## src/rtl/x25519_pkg.sv

```systemverilog
// Shared X25519 definitions: field-element type, base point, DH controller
// state encoding and scalar clamping, also reused by key-management blocks.
package x25519_pkg;

  typedef logic [254:0] fe_t;

  localparam fe_t BASE_U_DEFAULT = 255'd9;

  typedef enum logic [1:0] {
    ST_IDLE    = 2'd0,
    ST_PUB_RUN = 2'd1,
    ST_KEYED   = 2'd2,
    ST_SH_RUN  = 2'd3
  } dh_state_e;

  // Bit 254 of the seed is dropped: the clamped scalar always has bit 254 set
  // and a multiple-of-8 value (cofactor clearing).
  function automatic fe_t clamp(input fe_t s);
    return {1'b1, s[253:3], 3'b000};
  endfunction

endpackage

```

## src/rtl/x25519_dh_ctrl.sv

```systemverilog
// X25519 Diffie-Hellman sequencer: public-key generation on load, shared secret
// on peer_valid, driving one external curve25519 scalar-multiplication core.
module x25519_dh_ctrl
  import x25519_pkg::*;
#(
  parameter fe_t BASE_U = BASE_U_DEFAULT
) (
  input  logic         clock,
  input  logic         reset,
  input  logic         load,
  input  logic [254:0] secret,
  input  logic         peer_valid,
  input  logic [254:0] peer_key,
  output logic         busy,
  output logic         public_valid,
  output logic [254:0] public_key,
  output logic         shared_valid,
  output logic [254:0] shared,
  output logic         shared_zero,
  output logic         err,
  output logic         core_start,
  output logic [254:0] core_scalar,
  output logic [254:0] core_point,
  input  logic         core_done,
  input  logic [254:0] core_out
);

  dh_state_e state_q, state_d;
  logic      armed_q, armed_d;
  fe_t       scalar_q, scalar_d;
  fe_t       public_key_q, public_key_d;
  fe_t       shared_q, shared_d;
  logic      shared_zero_q, shared_zero_d;
  logic      public_valid_q, public_valid_d;
  logic      shared_valid_q, shared_valid_d;
  logic      err_q, err_d;
  logic      core_start_q, core_start_d;
  fe_t       core_scalar_q, core_scalar_d;
  fe_t       core_point_q, core_point_d;

  logic load_ok, peer_ok, done_acc;
  fe_t  clamped;

  // The core idles with done high, so a done only counts once it has been
  // seen low after our start; this also masks a done left over across reset.
  assign done_acc = armed_q & core_done;
  assign load_ok  = load & ((state_q == ST_IDLE) | (state_q == ST_KEYED));
  assign peer_ok  = peer_valid & ~load & (state_q == ST_KEYED);
  assign clamped  = clamp(secret);

  // State register
  always_ff @(posedge clock) begin
    if (reset) state_q <= ST_IDLE;
    else       state_q <= state_d;
  end

  // Next-state logic
  always_comb begin
    state_d = state_q;
    case (state_q)
      ST_IDLE:    if (load_ok) state_d = ST_PUB_RUN;
      ST_KEYED: begin
        if (load_ok)      state_d = ST_PUB_RUN;
        else if (peer_ok) state_d = ST_SH_RUN;
      end
      ST_PUB_RUN: if (done_acc) state_d = ST_KEYED;
      ST_SH_RUN:  if (done_acc) state_d = ST_KEYED;
      default:    state_d = ST_IDLE;
    endcase
  end

  // Output / datapath logic
  always_comb begin
    armed_d        = armed_q;
    scalar_d       = scalar_q;
    public_key_d   = public_key_q;
    shared_d       = shared_q;
    shared_zero_d  = shared_zero_q;
    public_valid_d = 1'b0;
    shared_valid_d = 1'b0;
    core_start_d   = 1'b0;
    core_scalar_d  = core_scalar_q;
    core_point_d   = core_point_q;
    err_d          = (peer_valid & ~peer_ok) | (load & ~load_ok);

    if (!core_done) armed_d = 1'b1;

    if (load_ok) begin
      scalar_d      = clamped;
      core_scalar_d = clamped;
      core_point_d  = BASE_U;
      core_start_d  = 1'b1;
      armed_d       = 1'b0;
    end else if (peer_ok) begin
      core_scalar_d = scalar_q;
      core_point_d  = peer_key;
      core_start_d  = 1'b1;
      armed_d       = 1'b0;
    end

    if (done_acc && state_q == ST_PUB_RUN) begin
      public_key_d   = core_out;
      public_valid_d = 1'b1;
    end
    if (done_acc && state_q == ST_SH_RUN) begin
      shared_d       = core_out;
      shared_zero_d  = (core_out == '0);
      shared_valid_d = 1'b1;
    end
  end

  always_ff @(posedge clock) begin
    if (reset) begin
      armed_q        <= 1'b0;
      scalar_q       <= '0;
      public_key_q   <= '0;
      shared_q       <= '0;
      shared_zero_q  <= 1'b0;
      public_valid_q <= 1'b0;
      shared_valid_q <= 1'b0;
      err_q          <= 1'b0;
      core_start_q   <= 1'b0;
      core_scalar_q  <= '0;
      core_point_q   <= '0;
    end else begin
      armed_q        <= armed_d;
      scalar_q       <= scalar_d;
      public_key_q   <= public_key_d;
      shared_q       <= shared_d;
      shared_zero_q  <= shared_zero_d;
      public_valid_q <= public_valid_d;
      shared_valid_q <= shared_valid_d;
      err_q          <= err_d;
      core_start_q   <= core_start_d;
      core_scalar_q  <= core_scalar_d;
      core_point_q   <= core_point_d;
    end
  end

  assign busy         = (state_q == ST_PUB_RUN) | (state_q == ST_SH_RUN);
  assign public_valid = public_valid_q;
  assign public_key   = public_key_q;
  assign shared_valid = shared_valid_q;
  assign shared       = shared_q;
  assign shared_zero  = shared_zero_q;
  assign err          = err_q;
  assign core_start   = core_start_q;
  assign core_scalar  = core_scalar_q;
  assign core_point   = core_point_q;

endmodule

```

## config.mk

```make
export PLATFORM = asap7
export DESIGN_NAME = x25519_dh_ctrl
export DESIGN_NICKNAME = d
export VERILOG_FILES = /design/src/rtl/x25519_pkg.sv /design/src/rtl/x25519_dh_ctrl.sv
export SDC_FILE = /design/constraint.sdc
export NUM_CORES = 2
export LEC_CHECK = 0
export BUFFER_PORTS_ARGS = -buffer_cell BUFx2_ASAP7_75t_R
export CORE_AREA = 1 1 60.4 60.6
export CORNER = TC
export DETAILED_ROUTE_END_ITERATION = 6
export DIE_AREA = 0 0 61.4 61.6
export SYNTH_ARGS = -nofsm -noshare
export SYNTH_HDL_FRONTEND = slang
export SYNTH_SLANG_ARGS = --single-unit
```

## constraint.sdc

```tcl
# times in ps, capacitances in fF
create_clock -name clock -period 250 [get_ports clock]
set_input_delay 37.5 -clock clock [delete_from_list [all_inputs] [get_ports clock]]
set_output_delay 37.5 -clock clock [all_outputs]
set_load 1 [all_outputs]
```

-- Yosys cells after proc, flatten, opt, wreduce, memory -nomap -nowiden
Index checks and enable logic that the tools add are counted.
- equality and inequality tests: 6
- bitwise gates (word level): 12
- reductions and logical operators: 9
- multiplexer cells: 13
- operators by type and width (cell ; number):
    255-bit two-way mux ; 2
    255-bit zero test ; 1
    2-bit two-way mux ; 4
    4-bit two-way mux ; 2
    1-bit AND ; 6
    2-bit case mux with 3 select lines ; 1
    2-bit equality test, second input constant ; 2
    1-bit two-way mux ; 4
    2-bit OR reduction ; 2
    3-bit inequality test, second input constant ; 1
    1-bit inverter ; 3
    1-bit OR ; 3
    3-bit AND reduction ; 1
    3-bit OR reduction ; 1
    2-bit by 1-bit equality test with 1-bit output, second input constant ; 1
    1-bit logical AND ; 2
    2-bit zero test ; 1
    2-bit by 1-bit inequality test with 1-bit output, second input constant ; 1
    2-bit inequality test, second input constant ; 1
    2-bit nonzero test ; 1
- bits in registers: 1277
- logic and storage cells: 53
- bits of input ports: 770

-- Depth between registers and ports, before layout
- word-level depth: 6
- mapped depth: 8
- gate-level depth less buffers: 6

-- Least setup slack after synthesis
OpenSTA, ideal clock, no wires.
- path type: register -> register
- from: register state_q[0]
- to: register scalar_q[207]
- clock period less this slack: 276.9 ps
- data arrival time: 256.2 ps
- cell stages (with the launch flop): 8
- library setup time: 20.7 ps
- required time: 229.3 ps
- slack: -26.9 ps
- cells stage by stage: DFFHQNx1 -> BUFx2 -> AND2x2 -> BUFx2 -> BUFx2 -> BUFx2 -> OA21x2 -> NOR2x1
- word-level cells in the longest chain between the ends: 3
- elaborated cells between the ends (all ways): 4
- ends and longest elaborated chain (what ; RTL line ; RTL):
    start, declared ; x25519_dh_ctrl.sv:28 ; dh_state_e state_q, state_d;
    start signal, assigned ; x25519_dh_ctrl.sv:54 ; else state_q <= state_d;
    2-bit equality test / 2-bit zero test (equally long branches) ; x25519_dh_ctrl.sv:47 ; assign load_ok = load & ((state_q == ST_IDLE) | (state_q == ST_KEYED));
    1-bit OR * ; x25519_dh_ctrl.sv:47 ;
    1-bit AND * ; x25519_dh_ctrl.sv:47 ;
    end signal, assigned ; x25519_dh_ctrl.sv:127 ; scalar_q <= scalar_d;
    end, declared ; x25519_dh_ctrl.sv:30 ; fe_t scalar_q, scalar_d;
Every way passes the cells marked *; elsewhere a longest branch is shown, timed or not.
A chain may end at the register's enable or synchronous reset.

-- Final worst setup path
- from: register state_q[1]
- to: register core_scalar_q[60] (netlist: core_scalar[60])
- word-level cells in the longest chain between the ends: 4
- elaborated cells between the ends (all ways): 7
- ends and longest elaborated chain (what ; RTL line ; RTL):
    2-bit equality test / 2-bit zero test (equally long branches) ; x25519_dh_ctrl.sv:47, x25519_dh_ctrl.sv:48 ;
    1-bit OR ; x25519_dh_ctrl.sv:47 ;
    1-bit AND ; x25519_dh_ctrl.sv:47 ;
    255-bit two-way mux / 2-bit nonzero test (equally long branches) ; -- ;
    end signal, assigned ; x25519_dh_ctrl.sv:135 ; core_scalar_q <= core_scalar_d;
    end, declared ; x25519_dh_ctrl.sv:38 ; fe_t core_scalar_q, core_scalar_d;
Parallel ways exist; a longest one is shown, timed or not.

==> flow_summary_export.csv <==
group,metric,value,unit
cts,root_buffer,"BUFx16f",
synthesis,yosys_most_used_dff,"DFFHQNx1",
layout,area_delta_synth_final,53.25,%
cts,cts_buffers,81,
timing,period_minus_slack,333.7,ps
status,violations,"max-slew violations, negative setup slack",
drt,drt_iter0_markers,2069,
setup_path,endpoint_kind,"register",
floorplanning,start_util,22.16,%
synthesis,ys_seq_elements,1277,
layout,multi_input_area,324.8,um2
drt,drt_first_pass_iters,6,
placement,dp_hpwl,32110,um
setup_path,path_max_fanout,35,
power_and_ir_drop,max-vdd-ir-drop,0.01024,V
layout,diodes,0,
setup_path,rrSetupSlack,-84,ps
cts,tritoncts,"done",
floorplanning,dieArea,0.003782,mm2
global_routing,grt_pass1_wl,53970,um
global_routing,overflow,0,
setup_path,crit_required,352,ps
status,status,"complete, but fails checks",
cts,cts_max_path_buffers,4,
worst_hold_path,hold_depth,4,
floorplanning,dieWidth,61.40,um
setup_path,path_common_cell,"BUFx12f",
setup_path,path_cells,"BUFx6f, INVx6, AND4x2, BUFx3, BUFx12f, BUFx12f, AND2x2, AO221x1, AOI21x1",
timing,report.final.slew_viol_count,37,
worst_hold_path,hold_start,"peer_key[216]",
cts,clkTransAtPathRegs,18,ps
synthesis,syn_area,781.3,um2
placement,portBuffers,1788,
layout,finalInstanceArea,0.001197,mm2
placement,post-place-ws,-112.4,ps
floorplanning,die_y,61.60,um
worst_hold_path,hold_class,"input pin to register",
cts,clock-sinks,1277,
floorplanning,ioPinCount,1796,
layout,nets,11230,
timing,rsz0062_at_grt,"true",
global_routing,grt_max_degree,96,
placement,placed_area,963.5,um2
worst_hold_path,holdPathEnd,"core_point[216]",
timing,fin_ws,-83.71,ps
setup_path,cp.arrival,436,ps
floorplanning,rows,220,
power_and_ir_drop,p_leak,1288,nW
timing,fin_setup_tns,-72667,ps
setup_path,worst_r2r_startpoint,"state_q[1]",
synthesis,ys_warn_count,1,
drt,vias,82810,
drt,dr_wl_m4,7204,um
layout,regArea,372.4,um2
drt,dr_wl_m3,18790,um
drt,drc,0,
timing,finalSetupViolations,1455,
setup_path,cp-start-kind,"register",
job,maxCapViolations,0,
placement,gp_congestion,0.6530,
setup_path,slowest_delay,72,ps
timing,worst_pin_slew,346.5,ps
timing,max_slew_margin,-8.268,%
timing,max_freq,2997,MHz
drt,routed_wl,42020,um
layout,fillers,15230,
setup_path,critical_path_class,"register to register",
synthesis,avgSynthCellArea,0.1306,um2
timing,min_period_over_period,133.5,%
synthesis,synth_seq_area_share,47.66,%
synthesis,synth_cells,5984,
cts,h-tree-depth,3,
global_routing,grt_pass1_vias,69750,
setup_path,cpMaxStageDelayCell,"DFFHQNx3",
layout,drive_gt1_share,62.85,%
global_routing,grtUsageTotal,12.31,%
drt,wl_m2,12770,um
drt,vias_per_cell,7.408,
synthesis,yosysUniqueCellTypes,21,
drt,ant_nets,0,
setup_path,r2r_end,"core_scalar[60]",
timing,clock_skew,13.74,ps
power_and_ir_drop,power_density,12380,mW/mm2
setup_path,path_delay_family,"buffers and inverters",
floorplanning,core_area,0.003525,mm2
layout,final_util,33.96,%
setup_path,cp_num_buf_inv,5,
timing,hold_violations,0,
synthesis,ys_async_sr_fraction,0,%
setup_path,ff2ff_path_depth,9,
cts,clock_latency,119,ps
drt,post_drt_wl_per_cell,3.759,um
[state kept, by name (all words and copies together), names as in the netlist, 2 cells and up]
| register | flops |
|---|---|
| core_scalar | 252 |
| public_key | 255 |
| state_q | 2 |
| shared | 255 |
| core_point | 255 |
| scalar_q | 252 |
[cell type report]
class / instances / share of cell area, %
clock buffers: 118 / 3.363
clock inverters: 25 / 0.3288
inverters: 1030 / 3.774
multi-input cells: 3137 / 27.13
flip-flops and latches: 1277 / 31.11
well taps: 662 / 1.612
tie cells: 3 / 0.01096
repair buffers: 4926 / 32.67
[Yosys cell counts (4+ instances only)]
cell	count	area, um2
AO221x1	251	36.60
OR5x1	31	3.616
OR2x2	253	22.13
NOR2x1	253	22.13
AO21x1	513	44.88
BUFx3	27	2.362
BUFx2	512	37.32
AOI21x1	253	29.51
NAND2x1	254	22.22
AND3x1	4	0.3499
OR4x1	44	4.491
OA211x2	765	89.23
AND2x2	256	22.39
INVx1	1028	44.96
DFFHQNx1	1277	372.4
OA21x2	257	26.23
[stage by stage]
stage	cells	power, mW	hold slack (ps)
3_5_place_dp	8598	8.231	54.61
6_report	11180	14.83	5.283
3_3_place_gp	8598	8.221	52.59
4_1_cts	10510	14.62	-47.25
5_1_grt	11180	15.09	-1.851
2_1_floorplan	5986	7.414	49.76
[cell families (layout without fill, tap and decap cells)]
kind of cell / after synthesis / count (layout) / share of synthesized area, %
buffers and inverters: 1569 / 6099 / 10.85
other: 1 / 3 / 0.005598
DFF: 1277 / 1277 / 47.66
AOI/OAI and AO/OA: 2040 / 2040 / 29.00
and+or+nand+nor: 1097 / 1097 / 12.48
[worst register-to-register path: cells and delay by family (launching register included)]
| family | cells | stage delay, ps |
|---|---|---|
| buffers and inverters | 5 | 109 |
| AO/OA/AOI/OAI | 2 | 33 |
| flip-flops | 1 | 72 |
| AND/OR/NAND/NOR | 2 | 104 |
[how the worst max path moves through the flow]
stage | start | end | cells past startpoint
2_1_floorplan | state_q[0] | core_scalar[238] | 7
3_3_place_gp | core_out[50] | shared_zero | 7
3_5_place_dp | core_out[50] | shared_zero | 7
4_1_cts | state_q[0] | core_scalar[171] | 7
5_1_grt | state_q[1] | core_scalar[62] | 9
6_report | state_q[1] | core_scalar[60] | 9
[layer usage]
layer	track usage, %	part of all wire (%)	vias to the layer above
M7	0.05345	0.081	-
M6	0.3068	0.33	20
M5	6.387	7.3	79
M4	7.695	17	1730
M3	22.67	45	8254
M2	24.09	30	43850
M1	-	-	28880
[cell usage in the layout (no fill, tap or decap), drive strengths merged]
cell type     n
AND2        256
AND3          4
AND4          1
AO21        513
AO221       251
AO32          1
AOI21       253
BUF        5044
CKINVDC       6
DFFHQN     1277
INV        1049
NAND2       254
NOR2        253
OA21        257
OA211       765
OR2         253
OR3           1
OR4          44
OR5          31
TIELO         3
[where the power goes]
| group | total [mW] | switching, mW | internal (mW) |
|---|---|---|---|
| Sequential | 6.39 | 0.0941 | 6.30 |
| Clock | 6.08 | 2.44 | 3.64 |
| Combinational | 2.35 | 1.09 | 1.26 |
[repair_timing]
| item | in CTS | in global routing |
|---|---|---|
| hold buffers | 1752 | 628 |
| endpoints found under the hold margin | 1274 | 397 |
| cloned | 11 | 22 |
| setup buffers | 5 | 19 |
| pin swaps | 23 | 65 |
| gates resized for setup | 61 | 94 |
| setup endpoints to repair | 2288 | 2252 |
Note: power is estimated with default switching activity, not from simulation.
